===== src/rtl/mem_access_pkg.sv =====
// Shared encodings, FSM states and lane helpers for the data-memory initiator.
// Pure declarations and combinational functions; no latency, no backpressure.
package mem_access_pkg;

   localparam logic [1:0] SZ_BYTE = 2'b00;
   localparam logic [1:0] SZ_HALF = 2'b01;
   localparam logic [1:0] SZ_WORD = 2'b10;
   localparam logic [1:0] SZ_ILL  = 2'b11;

   typedef enum logic [1:0] {
      ST_IDLE = 2'd0,
      ST_RD   = 2'd1,
      ST_WR   = 2'd2,
      ST_RESP = 2'd3
   } state_t;

   typedef struct packed {
      logic        write;
      logic [1:0]  size;
      logic        sgn;
      logic [31:0] addr;
      logic [31:0] wdata;
   } req_t;

   function automatic logic req_is_error(input logic [1:0]  size,
                                         input logic [31:0] addr,
                                         input int unsigned words);
      logic bad_align;
      case (size)
         SZ_BYTE: bad_align = 1'b0;
         SZ_HALF: bad_align = addr[0];
         SZ_WORD: bad_align = |addr[1:0];
         default: bad_align = 1'b1;
      endcase
      return bad_align || ({2'b00, addr[31:2]} >= words);
   endfunction

   function automatic logic [31:0] lane_merge(input logic [31:0] word,
                                              input logic [31:0] wdata,
                                              input logic [1:0]  size,
                                              input logic [1:0]  lane);
      logic [31:0] r;
      r = word;
      case (size)
         SZ_BYTE: begin
            case (lane)
               2'd0:    r[7:0]   = wdata[7:0];
               2'd1:    r[15:8]  = wdata[7:0];
               2'd2:    r[23:16] = wdata[7:0];
               default: r[31:24] = wdata[7:0];
            endcase
         end
         SZ_HALF: begin
            if (lane[1]) r[31:16] = wdata[15:0];
            else         r[15:0]  = wdata[15:0];
         end
         default: r = wdata;
      endcase
      return r;
   endfunction

   function automatic logic [31:0] lane_extend(input logic [31:0] word,
                                               input logic [1:0]  size,
                                               input logic [1:0]  lane,
                                               input logic        sgn);
      logic [7:0]  b;
      logic [15:0] h;
      logic [31:0] r;
      case (lane)
         2'd0:    b = word[7:0];
         2'd1:    b = word[15:8];
         2'd2:    b = word[23:16];
         default: b = word[31:24];
      endcase
      h = lane[1] ? word[31:16] : word[15:0];
      case (size)
         SZ_BYTE: r = {{24{sgn & b[7]}}, b};
         SZ_HALF: r = {{16{sgn & h[15]}}, h};
         default: r = word;
      endcase
      return r;
   endfunction

endpackage


===== src/rtl/mem_byte_lane.sv =====
// Lane steering: merges a store lane into a read word and extracts/extends a load lane.
// Latency: combinational; backpressure: none (pure datapath).
module mem_byte_lane
   import mem_access_pkg::*;
(
   input  logic [31:0] word,
   input  logic [31:0] wdata,
   input  logic [1:0]  size,
   input  logic [1:0]  lane,
   input  logic        sgn,
   output logic [31:0] merged,
   output logic [31:0] loaded
);

   assign merged = lane_merge(word, wdata, size, lane);
   assign loaded = lane_extend(word, size, lane, sgn);

endmodule


===== src/rtl/mem_access_unit.sv =====
// Single-outstanding load/store initiator with read-modify-write for sub-word stores.
// Latency: error 1, load/word store 2, sub-word store 3 cycles; response held until resp_ready.
module mem_access_unit
   import mem_access_pkg::*;
#(
   parameter int unsigned MEM_WORDS = 128
) (
   input  logic        clock_in,
   input  logic        reset,
   input  logic        req_valid,
   output logic        req_ready,
   input  logic        req_write,
   input  logic [1:0]  req_size,
   input  logic        req_signed,
   input  logic [31:0] req_addr,
   input  logic [31:0] req_wdata,
   output logic        resp_valid,
   input  logic        resp_ready,
   output logic [31:0] resp_rdata,
   output logic        resp_error,
   output logic [31:0] address,
   output logic        memRead,
   output logic        memWrite,
   output logic [31:0] writeData,
   input  logic [31:0] readData
);

   state_t      state, state_nxt;
   req_t        req_q, req_in, cur;
   logic        accept, req_err;
   logic [31:0] lane_merged, lane_loaded;

   logic        req_ready_nxt, resp_valid_nxt, resp_error_nxt;
   logic        mem_read_nxt, mem_write_nxt;
   logic [31:0] resp_rdata_nxt, address_nxt, write_data_nxt;

   always_comb begin
      req_in.write = req_write;
      req_in.size  = req_size;
      req_in.sgn   = req_signed;
      req_in.addr  = req_addr;
      req_in.wdata = req_wdata;
   end

   // Registered outputs are computed on the transition edge, so the live request
   // is used while leaving IDLE and the latched copy everywhere else.
   assign cur     = (state == ST_IDLE) ? req_in : req_q;
   assign accept  = req_valid && req_ready;
   assign req_err = req_is_error(req_size, req_addr, MEM_WORDS);

   mem_byte_lane u_lane (
      .word   (readData),
      .wdata  (req_q.wdata),
      .size   (req_q.size),
      .lane   (req_q.addr[1:0]),
      .sgn    (req_q.sgn),
      .merged (lane_merged),
      .loaded (lane_loaded)
   );

   always_ff @(posedge clock_in) begin
      if (reset) begin
         state      <= ST_IDLE;
         req_q      <= '0;
         req_ready  <= 1'b1;
         resp_valid <= 1'b0;
         resp_rdata <= '0;
         resp_error <= 1'b0;
         address    <= '0;
         memRead    <= 1'b0;
         memWrite   <= 1'b0;
         writeData  <= '0;
      end else begin
         state      <= state_nxt;
         if (accept) req_q <= req_in;
         req_ready  <= req_ready_nxt;
         resp_valid <= resp_valid_nxt;
         resp_rdata <= resp_rdata_nxt;
         resp_error <= resp_error_nxt;
         address    <= address_nxt;
         memRead    <= mem_read_nxt;
         memWrite   <= mem_write_nxt;
         writeData  <= write_data_nxt;
      end
   end

   always_comb begin
      state_nxt = state;
      case (state)
         ST_IDLE: begin
            if (accept) begin
               if (req_err)                  state_nxt = ST_RESP;
               else if (!req_write)          state_nxt = ST_RD;
               else if (req_size == SZ_WORD) state_nxt = ST_WR;
               else                          state_nxt = ST_RD;
            end
         end
         ST_RD:   state_nxt = req_q.write ? ST_WR : ST_RESP;
         ST_WR:   state_nxt = ST_RESP;
         ST_RESP: if (resp_ready) state_nxt = ST_IDLE;
         default: state_nxt = ST_IDLE;
      endcase
   end

   always_comb begin
      req_ready_nxt  = (state_nxt == ST_IDLE);
      mem_read_nxt   = (state_nxt == ST_RD);
      mem_write_nxt  = (state_nxt == ST_WR);
      resp_valid_nxt = (state_nxt == ST_RESP);
      address_nxt    = '0;
      write_data_nxt = '0;
      resp_rdata_nxt = '0;
      resp_error_nxt = 1'b0;
      if (state_nxt == ST_RD || state_nxt == ST_WR)
         address_nxt = {cur.addr[31:2], 2'b00};
      // Sub-word stores only reach WR from RD, where readData holds the word to merge into.
      if (state_nxt == ST_WR)
         write_data_nxt = (cur.size == SZ_WORD) ? cur.wdata : lane_merged;
      if (state == ST_RESP) begin
         if (state_nxt == ST_RESP) begin
            resp_rdata_nxt = resp_rdata;
            resp_error_nxt = resp_error;
         end
      end else if (state_nxt == ST_RESP) begin
         resp_error_nxt = (state == ST_IDLE);
         resp_rdata_nxt = (state == ST_RD) ? lane_loaded : '0;
      end
   end

endmodule


===== config.mk =====
export PLATFORM = asap7
export DESIGN_NAME = mem_access_unit
export DESIGN_NICKNAME = d
export VERILOG_FILES = /design/src/rtl/mem_access_pkg.sv /design/src/rtl/mem_byte_lane.sv /design/src/rtl/mem_access_unit.sv
export SDC_FILE = /design/constraint.sdc
export NUM_CORES = 1
export LEC_CHECK = 0
export BUFFER_PORTS_ARGS = -buffer_cell BUFx2_ASAP7_75t_R
export CORE_ASPECT_RATIO = 0.9
export CORE_MARGIN = 2
export CORE_UTILIZATION = 56
export CORNER = BC
export CTS_CLUSTER_SIZE = 16
export DETAILED_ROUTE_END_ITERATION = 7
export PLACE_DENSITY = 0.93
export SYNTH_ARGS = -nofsm -noshare
export SYNTH_HDL_FRONTEND = slang
export SYNTH_SLANG_ARGS = --single-unit

===== constraint.sdc =====
# times in ps, capacitances in fF
create_clock -name clock_in -period 440 [get_ports clock_in]
set_clock_uncertainty 15 [all_clocks]
set_input_delay 0 -clock clock_in [delete_from_list [all_inputs] [get_ports clock_in]]
set_output_delay 0 -clock clock_in [all_outputs]
set_load 2 [all_outputs]

# After elaboration in Yosys (flattened, before gate mapping)
# Cells that the tools add are included.
[op_classes] n_mux=27 bitwise_logic=4 n_eq_ne=13 n_reduce_logical=12 order_cmp=1
[op_table] op="two-way mux 32 bit" count=5
[op_table] op="case mux 32 bit (2 select lines)" count=2
[op_table] op="two-way mux 67 bit" count=1
[op_table] op="two-way mux 16 bit" count=3
[op_table] op="two-way mux 8 bit" count=4
[op_table] op="greater-or-equal comparator 30 x 8 -> 1 bit (second input constant)" count=1
[op_table] op="case mux 8 bit (3 select lines)" count=1
[op_table] op="== test 2 bit (second input constant)" count=7
[op_table] op="== test 2 x 1 -> 1 bit (second input constant)" count=5
[op_table] op="logical NOT 2 bit" count=5
[op_table] op="two-way mux 2 bit" count=5
[op_table] op="case mux 2 bit (4 select lines)" count=1
[op_table] op="OR reduction 2 bit" count=3
[op_table] op="two-way mux 1 bit" count=4
[op_table] op="case mux 1 bit (3 select lines)" count=1
[op_table] op="OR reduction 3 bit" count=1
[op_table] op="AND 1 bit" count=2
[op_table] op="logical OR 1 bit" count=2
[op_table] op="!= test 2 bit (second input constant)" count=1
[op_table] op="inverter 1 bit" count=2
[op_table] op="logical AND 1 bit" count=1
[totals] output_inout_bits=101 elab_cells=72 input_bits=104 reg_bits=171

# Depth between registers and ports, before layout
# Gate-level depths: netlist (run 1).
[depth] ltp_word=10 depth_mapped=9 mapped_depth_nobuf=7

# Modules after synthesis
# A second synthesis (run 1) with hierarchy kept.
[hier_totals] hier_cells=1106 area_unflattened_um2=133.976
[by_module_without_submodules] mod="mem_access_unit" n_inst=1 area_per_inst_um2=110.108 seq_area_each_um2=49.280 cells_each=879
[by_module_without_submodules] mod="mem_byte_lane" n_inst=1 area_per_inst_um2=23.867 seq_area_each_um2=0.000 cells_each=227

# Worst setup path before layout (run 1)
# OpenSTA, ideal clock, no wires.
[synth_path] kind="reg2reg" startpoint="register state[1]" endpoint="register writeData[30]" arrival_ps=197.0 n_path_buf=1 slack_ps=212.8 required_ps=409.8 setup_time_ps=15.2 stages_incl_launch_ff=8 period_less_slack_ps=227.2 path_cell_list="DFFHQNx1 -> AND2x2 -> OR3x1 -> AND2x2 -> BUFx2 -> OA211x2 -> INVx1 -> OA211x2"
[synth_between] elab_chain_len=5 elab_cells_between_ends=13 classes_between="eq/ne (5); mux (5); bitwise (1); reduce/logical (2)"
[synth_rtl] item="start, declared" line_no="mem_access_unit.sv:28" rtl="state_t state, state_nxt;"
[synth_rtl] item="start signal, assigned" line_no="mem_access_unit.sv:74" rtl="state <= state_nxt;"
[synth_rtl] item="== test 2 bit, or another cell as far along" line_no="mem_access_unit.sv:89" rtl="case (state)"
[synth_rtl] item="case mux 2 bit (4 select lines)" line_no="mem_access_unit.sv:89"
[synth_rtl] item="== test 2 bit" line_no="mem_access_unit.sv:117" rtl="if (state_nxt == ST_WR)"
[synth_rtl] item="inverter 1 bit (no line)"
[synth_rtl] item="OR reduction 2 bit (no line)"
[synth_rtl] item="end signal, assigned" line_no="mem_access_unit.sv:83" rtl="writeData <= write_data_nxt;"
[synth_rtl] item="end, declared" line_no="mem_access_unit.sv:24" rtl="output logic [31:0] writeData,"
# Parallel ways exist; a longest one is shown, timed or not.
# A chain may end at the register's enable or synchronous reset.

# Final worst setup path (run 1)
[layout_path] startpoint="register req_q[32] in the netlist's numbering" endpoint="register resp_rdata[23]"
[layout_between] elab_chain_len=7 elab_cells_between_ends=9 classes_between="eq/ne (2); mux (5); bitwise (1); reduce/logical (1)"
[layout_rtl] item="start, declared" line_no="mem_access_unit.sv:29" rtl="req_t req_q, req_in, cur;"
[layout_rtl] item="start signal, assigned" line_no="mem_access_unit.sv:75" rtl="if (accept) req_q <= req_in;"
[layout_rtl] item="== test 2 bit, or another cell as far along" line_no="mem_access_pkg.sv:69" rtl="case (lane)"
[layout_rtl] item="case mux 8 bit (3 select lines) *" line_no="mem_access_pkg.sv:69"
[layout_rtl] item="AND 1 bit *" line_no="mem_access_pkg.sv:77" rtl="SZ_BYTE: r = {{24{sgn & b[7]}}, b};"
[layout_rtl] item="case mux 32 bit (2 select lines) *" line_no="mem_access_pkg.sv:76" rtl="case (size)"
[layout_rtl] item="two-way mux 32 bit *" line_no="mem_access_unit.sv:126" rtl="resp_rdata_nxt = (state == ST_RD) ? lane_loaded : '0;"
[layout_rtl] item="two-way mux 32 bit *" line_no="mem_access_unit.sv:124" rtl="end else if (state_nxt == ST_RESP) begin"
[layout_rtl] item="two-way mux 32 bit *" line_no="mem_access_unit.sv:119" rtl="if (state == ST_RESP) begin"
[layout_rtl] item="end signal, assigned" line_no="mem_access_unit.sv:78" rtl="resp_rdata <= resp_rdata_nxt;"
[layout_rtl] item="end, declared" line_no="mem_access_unit.sv:19" rtl="output logic [31:0] resp_rdata,"
# Every way passes the cells marked *; elsewhere a longest branch is shown, timed or not.

==> metrics.txt, run 1 <==
# placed instances 1226; Worst-Skew Late Latency 66 ps; family with the most delay on the worst path compound AO/OA/AOI/OAI gates; hpwl dp 2.376 mm; routability cong. 0.6268; H-tree depth 4; worst path cell trace INVx1 -> OA211x2 -> AO211x2 -> AO21x2 -> OR2x2 -> AOI21x1 -> BUFx2; final period utilization 0.7815; Startpoint Class flip-flop; sequential share of the synthesized area 0.3937; Setup Viol. Count Final 0; Synth Area per Inst 0.1254 sq um; Max Buffers Root-to-Sink 2; port bufs 202; CP bufs+invs 2; min-delay worst type in -> reg; Initial Utilization 0.5805; violated checks hold timing; Req. time, crit path 482 ps; largest net degree at the start of global routing 72; max-cap violations 0; Setup TNS Final 0 ps; worst path arrival time 386 ps; Die Width 19.76 microns; design area 184.0 sq um; fin nets 1804; post-synth top area cell DFFHQNx1; FP Rows 51; clock root buffer BUFx4; Cells after Synth 998; DRC Markers 0; CP Class reg -> reg; Die Span Y 18.18 microns; commonest cells after routing, fill and taps aside BUFx2, DFFHQNx1, INVx1; pwr dens 11360 mW/mm^2; Syn-to-layout area delta 46.98%; CTS buffer count 17; Max Slew Vio Count 0; DRT M2 WL 1.296 mm; final wirelength 5.100 mm; peak per-stage delay on the critical path 85 ps; antenna cells 0; Final ANT Viol Nets 0; fraction of layout cells with a size suffix above 1 0.6258; max_slew headroom 0.5647; total global-route track usage 0.1255; Peak supply drop 4.564 mV; vias in the first global route 10510; RSZ-0062 raised after global routing no; most common cell after layout, fill and taps aside BUFx2; drt pass-1 iters 4; flops & latches, synth 169; Post-Place Setup Slack 135.0 ps; final worst slack 96.16 ps; Unique masters post-synth 34; Via Count 14310; share of Yosys cell area claimed by the top area cell type 0.3937; post-synthesis cell area 125.2 sq um; post-CTS resize count 0; Synth Warn # 1; total die area 359.3 sq um; CP Max Fanout 21; Crit. End Element flip-flop; first-pass GRT wire length 5.719 mm; Max Clk Rate 2.908 GHz; M4 wire length 980 microns; final core occ 0.8531; Tmin final 343.8 ps; Final Hold Vio Count 44; Iteration-0 DRC Markers 496; top post-synthesis cells by area DFFHQNx1, OA211x2, NAND2x1, INVx1, BUFx2; Avg WL per Cell 2.810 microns; Hold WS -26.53 ps; CTS tree built; Lkg Pwr 114.9 nW; DP Area 137.0 sq um; io pins 205; core area 215.6 sq um; Power Total 2.089 mW; DR WL M3 2.396 mm; Async SR Flop Fraction 0; final non-filler cell total 1815; status finished with violations; gr ovfl total 0; Crit-path slowest cell DFFHQNx1; ys flop type DFFHQNx1; Worst Tran Pin Value 139.3 ps; clock transition at the registers of the reported paths 15 ps; vias per cell 7.882; clk sinks 169
## synth_stat cells (2+ instances only)
| library cell | number |
|---|---|
| OA222x2 | 19 |
| OA21x2 | 53 |
| AO221x1 | 7 |
| AND2x2 | 11 |
| OA33x2 | 18 |
| OA22x2 | 12 |
| OR3x1 | 15 |
| OA211x2 | 145 |
| OR2x2 | 8 |
| BUFx3 | 6 |
| OR4x1 | 5 |
| AO32x1 | 3 |
| NOR2x1 | 31 |
| AOI22x1 | 4 |
| BUFx12f | 2 |
| BUFx6f | 2 |
| INVx1 | 164 |
| BUFx2 | 76 |
| DFFHQNx1 | 169 |
| AND3x1 | 8 |
| AOI21x1 | 21 |
| AO21x1 | 55 |
| NAND2x1 | 127 |
| OAI21x1 | 16 |
| AO22x1 | 5 |
| OAI22x1 | 8 |
## per-layer routing
layer	up-vias	global-route usage
M1	4868	-
M7	-	0.003349
M3	2084	0.2540
M4	439	0.04931
M2	6889	0.2572
M5	23	0.04992
M6	2	0.0001706
## cell families after synthesis
| family | after synthesis | synth area share |
|---|---|---|
| simple gates | 209 | 0.1476 |
| other cells | 1 | 0.0003494 |
| flops | 169 | 0.3937 |
| compound gates | 368 | 0.3456 |
| buf+inv | 251 | 0.1128 |
## path summary, 6_finish.rpt
check | startpoint | endpoint | slack, ps | cells after the start
max | req_q[32]$_SDFFE_PP0P_ | resp_rdata[23]$_SDFFE_PP0P_ | 96 | 7
min | req_wdata[3] | req_q[3]$_SDFFE_PP0P_ | -27 | 5
max reg2reg | req_q[32]$_SDFFE_PP0P_ | resp_rdata[23]$_SDFFE_PP0P_ | 96 | 7
min reg2reg | resp_rdata[3]$_SDFFE_PP0P_ | resp_rdata[3]$_SDFFE_PP0P_ | 23 | 1
## registers in the layout (all words and copies together), names as in the netlist
name	flops
req_q	68
resp_rdata	32
writeData	32
address	30
state	2
memRead	1
memWrite	1
req_ready	1
resp_error	1
resp_valid	1
## worst register-to-register path: cells and delay by family, from the launching register on
family	cells	stage delay [ps]
compound gates	4	123
buf+inv	2	76
flops	1	85
simple gates	1	39
## power breakdown
| group | leakage (nW) | internal [mW] | total, mW | switching (mW) |
|---|---|---|---|---|
| combinational | 82.7 | 0.386 | 0.790 | 0.403 |
| clock | 4.72 | 0.249 | 0.537 | 0.287 |
| sequential | 27.5 | 0.699 | 0.763 | 0.0639 |
## layout make-up
type / instances / area (sq um)
clock inverter: 15 / 3.003
inverter: 165 / 7.232
tie: 2 / 0.08748
timing repair buffer: 768 / 56.24
fill: 684 / 31.67
clock buffer: 17 / 3.368
tap: 102 / 2.974
multi-input combinational: 577 / 61.79
sequential: 169 / 49.28
## what timing repair did
| item | CTS | global route |
|---|---|---|
| endpoints found under the hold margin | 169 | 119 |
| setup buffers | 0 | 0 |
| hold buffers | 254 | 303 |
No activity file was read; power rests on OpenSTA's default activity.
==> run 2, diff against run 1 <==
CORE_UTILIZATION = 51   (was 56)
PLACE_DENSITY = 0.9   (was 0.93)
clock period = 300 ps   (was 440 ps; I/O delays follow)
==> run 2 against run 1 <==
  * Wire length shrank 2.2%
  * Global-route usage down 1.3 points
  * The flow still finishes with violations (hold timing)
  * Sequential share of layout area fell by 0.20 points
  * Hold slack improved by 9.7 ps
==> metrics.txt, run 2 (synthesis gave the netlist of run 1 again) <==
Final Hold Vio Count 19 (-57%); fraction of layout cells with a size suffix above 1 0.6282 (+0.002388); Peak supply drop 7.504 mV (+64%); NetSw 1.082 mW (+43%); DRC Markers 0 (unchanged); Via Count 14230 (-0.50%); routability cong. 0.6077 (-3.0%); hpwl dp 2.394 mm (+0.75%); Setup Viol. Count Final 0 (unchanged); final period utilization 0.9667 (+0.1852); Initial Utilization 0.5230 (-0.05749); Seq pwr share 0.354 (-0.011); Hold WS -16.78 ps (+9.744 ps); io pins 205 (unchanged); Max Buffers Root-to-Sink 2 (unchanged); clock group share of total power 0.271 (+0.014); Setup TNS Final 0 ps (unchanged); max reg flops 68 (unchanged); CP Max Fanout 17 (-19%); Internal 2.071 mW (+55%); FP Rows 54 (+5.9%); Final ANT Viol Nets 0 (unchanged); Critical path destination resp_rdata[19]$_SDFFE_PP0P_; most common cell after layout, fill and taps aside BUFx2; drt pass-1 iters 4 (unchanged); vias in the first global route 10390 (-1.2%); CTS buffer count 17 (unchanged); largest net degree at the start of global routing 79 (+9.7%); CP Class reg -> reg; Die Span Y 18.86 microns (+3.7%); clk sinks 169 (unchanged); RR Startpoint req_q[33]$_SDFFE_PP0P_; max-cap violations 0 (unchanged); worst path arrival time 335 ps (-51 ps); Net Sw Frac 0.3432 (-0.01817); status finished with violations; Largest regs req_q: 68 flops, resp_rdata: 32 flops, writeData: 32 flops; core area 239.3 sq um (+11%); commonest cells after routing, fill and taps aside BUFx2, DFFHQNx1, INVx1; Crit. End Element flip-flop; antenna cells 0 (unchanged); vias per cell 7.769 (-1.4%); Crit. Startpoint req_q[33]$_SDFFE_PP0P_; H-tree depth 4 (unchanged); Lkg Pwr 116.6 nW (+1.4%); Worst-Skew Late Latency 68 ps (+2 ps); Syn-to-layout area delta 48.06%; Power Total 3.153 mW (+51%); Setup Buffers After CTS 0 (unchanged); max_slew headroom 0.3248 (-0.2400); fin nets 1816 (+0.67%); RSZ-0062 raised after global routing no; port bufs 202 (unchanged); clock transition at the registers of the reported paths 14 ps (about the same); first-pass GRT wire length 5.612 mm (-1.9%); R2R Path End resp_rdata[19]$_SDFFE_PP0P_; Worst Tran Pin Value 216.1 ps (+76.79 ps); gr ovfl total 0 (unchanged); Iteration-0 DRC Markers 564 (+14%); pwr dens 17010 mW/mm^2 (+50%); Req. time, crit path 345 ps (-138 ps); Logic pwr share 0.375 (-0.003); Max Slew Vio Count 0 (unchanged); min-delay worst type in -> reg; Worst Reg-to-Reg Cells 6 (-1); Avg WL per Cell 2.723 microns (-3.1%); R2R Setup Slk 10 ps (-86 ps); Max Clk Rate 3.448 GHz (+19%); Die Width 20.51 microns (+3.8%); violated checks hold timing; Most flops, register req_q; Post-Place Setup Slack 35.49 ps (-99.52 ps); total die area 386.9 sq um (+7.7%); CTS tree built; final wirelength 4.989 mm (-2.2%); Tmin final 290.0 ps (-53.83 ps); clock root buffer BUFx4; total global-route track usage 0.1127 (-0.01288); final worst slack 9.989 ps (-86.17 ps); Startpoint Class flip-flop
==> run 2: cell types whose count changed in the layout (fill, tap and decap cells not counted), moves of 2 or more <==
cell	change
INVx8	-4
BUFx3	+7
BUFx2	+4
CKINVDCx5p33	-2
BUFx24	+2
==> run 2: how the worst min path moves through the flow <==
stage | from | end | slack [ps] | depth (start not counted)
2_1_floorplan | req_addr[10] | address[10]$_SDFF_PP0_ | -4 | 1
3_3_place_gp | req_addr[6] | req_q[38]$_SDFFE_PP0P_ | 8 | 2
3_5_place_dp | req_addr[7] | address[7]$_SDFF_PP0_ | 9 | 2
4_1_cts | req_addr[11] | address[11]$_SDFF_PP0_ | -56 | 2
5_1_grt | req_addr[0] | req_q[32]$_SDFFE_PP0P_ | -18 | 5
6_report | req_addr[0] | req_q[32]$_SDFFE_PP0P_ | -17 | 5
==> run 2: cell type report <==
type	instances	area [sq um]
multi-input combinational	577	61.79
timing repair buffer	780	57.28
fill	805	54.02
sequential	169	49.28
inverter	165	7.232
clock buffer	20	4.476
tap	108	3.149
clock inverter	11	2.027
tie	2	0.08748
==> run 2: routing by layer <==
layer	part of all wire	wire length, microns	track usage
M3	0.49	2424	0.2184
M5	0.074	369	0.04787
M4	0.17	834	0.04551
M7	0.0014	7	0
M2	0.27	1341	0.2402
M6	0.0026	13	0
==> run 2: what timing repair did <==
item                                   in CTS  in global routing
hold buffers                              255                306
endpoints found under the hold margin     169                114
resized for setup                           0                  0
==> run 2: power by group through the flow <==
stage | clock [mW] | combinational, mW | sequential, mW
CTS | 0.830 | 0.985 | 1.11
finish | 0.855 | 1.18 | 1.12
detailed placement | 0 | 0.885 | 1.13
global route | 0.865 | 1.20 | 1.12
global placement | 0 | 0.876 | 1.13
floorplan | 0 | 0.741 | 1.12
==> run 2: through the flow <==
step	instance area [sq um]	instances	utilization
after floorplan	125.2	999	-
after global placement	137.9	1240	0.5763
after detailed placement	137.9	1240	0.5763
after CTS	163.0	1526	0.6811
after global routing	185.3	1832	0.7743
final	185.3	1832	0.7743
==> run 2: worst max-delay path, stage by stage, from the launching register on <==
cell	delay, ps
DFFHQNx1	70
OR3x1	62
OA22x2	35
AO21x2	23
OR2x2	40
AOI21x1	14
BUFx2	17
==> run 3, diff against run 2 <==
--- a/config.mk
+++ b/config.mk
@@ -6,4 +6,5 @@
 export NUM_CORES = 1
 export LEC_CHECK = 0
+export ABC_CLOCK_PERIOD_IN_PS = 300
 export BUFFER_PORTS_ARGS = -buffer_cell BUFx2_ASAP7_75t_R
 export CORE_ASPECT_RATIO = 0.9
==> constraint.sdc (replaced) <==
# times in ps, capacitances in fF
create_clock -name clock_in -period 300 [get_ports clock_in]
set_clock_uncertainty 15 [all_clocks]
set_input_delay 15 -clock clock_in [delete_from_list [all_inputs] [get_ports clock_in]]
set_output_delay 15 -clock clock_in [all_outputs]
set_load 2 [all_outputs]
==> run 3 against run 2 <==
  * The run ends with setup timing unresolved
  * Register-to-register slack got worse by 41 ps
  * First-iteration DRC count decreased by 4.3%
  * Cell area decreased by 4.2%
  * Flip-flop and latch count unchanged
  * Fmax decreased by 12%
  * Core utilization decreased by 3.3 points
  * Count of clock-buffer cells in the layout unchanged
  * Final cell count decreased by 5.9%
  * Combinational power decreased by 6%
  * Critical endpoint is now address[21]$_SDFF_PP0_
  * Largest cell class unchanged
==> metrics.txt, run 3 (synthesis gave the netlist of run 1 again) <==
fin nets 1708 (-5.9%); Max Slew Vio Count 0 (unchanged); peak per-stage delay on the critical path 52 ps (-18 ps); commonest cells after routing, fill and taps aside BUFx2, DFFHQNx1, INVx1; RSZ-0062 raised after global routing no; final wirelength 4.426 mm (-11%); most common cell after layout, fill and taps aside BUFx2; Final ANT Viol Nets 0 (unchanged); Final Hold Vio Count 0 (-19); Lkg Pwr 111.3 nW (-4.5%); routability cong. 0.6077 (unchanged); gr ovfl total 0 (unchanged); Syn-to-layout area delta 41.77%; Peak supply drop 7.786 mV (+3.8%); Avg WL per Cell 2.567 microns (-5.7%); io pins 205 (unchanged); max_slew headroom 0.3106 (-0.01414); Worst Tran Pin Value 220.6 ps (+4.523 ps); vias in the first global route 10500 (+1.0%); Die Width 20.51 microns (unchanged); hpwl dp 2.394 mm (unchanged); pwr dens 17310 mW/mm^2 (+1.8%); Max Buffers Root-to-Sink 2 (unchanged); port bufs 202 (unchanged); max reg flops 68 (unchanged); fraction of layout cells with a size suffix above 1 0.6033 (-0.02485); total die area 386.9 sq um (unchanged); CP Class reg -> reg; Req. time, crit path 341 ps (-4 ps); Via Count 13130 (-7.7%); Power Total 3.072 mW (-2.5%); status finished with violations; clock root buffer BUFx4; Initial Utilization 0.5230 (unchanged); Max Clk Rate 3.019 GHz (-12%); worst path arrival time 372 ps (+37 ps); CTS buffer count 17 (unchanged); Setup TNS Final -1326 ps (-1326 ps); Crit. End Element flip-flop; FP Rows 54 (unchanged); Iteration-0 DRC Markers 540 (-4.3%); clock transition at the registers of the reported paths 15 ps (about the same); min-delay worst type in -> reg; H-tree depth 4 (unchanged); Crit-path slowest cell DFFHQNx1; drt pass-1 iters 4 (unchanged); post-CTS resize count 0 (unchanged); total global-route track usage 0.1121 (-0.0005221); DRC Markers 0 (unchanged); worst path cell trace NAND2x2 -> BUFx6f -> OAI21x1 -> NOR2x1 -> AO21x1 -> AND2x2 -> OA211x2 -> BUFx2; final period utilization 1.104 (+0.1373); Worst-Skew Late Latency 65 ps (-3 ps); largest net degree at the start of global routing 79 (unchanged); first-pass GRT wire length 5.583 mm (-0.52%); final worst slack -31.20 ps (-41.19 ps); clk sinks 169 (unchanged); Most flops, register req_q; Largest regs req_q: 68 flops, resp_rdata: 32 flops, writeData: 32 flops; vias per cell 7.618 (-1.9%); final core occ 0.7414 (-0.03290); Die Span Y 18.86 microns (unchanged); R2R Setup Slk -31 ps (-41 ps); antenna cells 0 (unchanged); Post-Place Setup Slack 35.49 ps (unchanged); Setup Viol. Count Final 62 (+62); CTS tree built; Startpoint Class flip-flop; max-cap violations 0 (unchanged); CP Max Fanout 78 (+61); Tmin final 331.2 ps (+41.19 ps); violated checks setup timing; core area 239.3 sq um (unchanged)
-- run 3: critical path, delay by kind of cell, from the launching register on --
| kind | cells | cell delay [ps] |
|---|---|---|
| AOI/OAI and AO/OA | 3 | 77 |
| buffers and inverters | 2 | 41 |
| DFF | 1 | 52 |
| and+or+nand+nor | 3 | 72 |
-- run 3: layout make-up --
cell class / instances / area, sq um
sequential: 169 / 49.28
tie: 2 / 0.08748
inverter: 165 / 7.232
fill: 890 / 61.89
multi-input combinational: 577 / 61.79
clock buffer: 20 / 4.476
timing repair buffer: 672 / 49.41
clock inverter: 11 / 2.027
tap: 108 / 3.149
-- run 3: stage by stage --
stage          hold WS (ps)  std cells  cell area (sq um)
2_1_floorplan         11.08        999              125.2
5_1_grt             -0.5710       1724              177.5
4_1_cts              -39.13       1526              163.0
3_3_place_gp          19.83       1240              137.9
6_report              1.505       1724              177.5
3_5_place_dp          20.24       1240              137.9
-- run 3: worst paths after layout --
kind                              startpoint                           to  depth (start not counted)
hold / removal                  readData[29]  resp_rdata[13]$_SDFFE_PP0P_                          6
setup reg to reg         state[0]$_SDFF_PP0_       address[21]$_SDFF_PP0_                          8
setup / recovery         state[0]$_SDFF_PP0_       address[21]$_SDFF_PP0_                          8
hold reg to reg   resp_rdata[4]$_SDFFE_PP0P_   resp_rdata[4]$_SDFFE_PP0P_                          1
-- run 3: metal layers --
layer / routed length (microns) / track usage / vias to the layer above
M5: 320 / 0.04736 / 17
M2: 1185 / 0.2333 / 6496
M7: 0 / 0 / -
M6: 22 / 0 / 0
M1: - / - / 4675
M3: 2141 / 0.2214 / 1613
M4: 756 / 0.04653 / 332
-- run 3: what timing repair did --
item / CTS / global route
endpoints found under the hold margin: 167 / 105
hold buffers: 255 / 198
setup buffers: 0 / 0
-- run 3: report_power, final --
part / switching (mW) / internal [mW]
clock network: 0.390 / 0.457
logic: 0.562 / 0.552
registers: 0.0851 / 1.03
total: 1.04 / 2.03
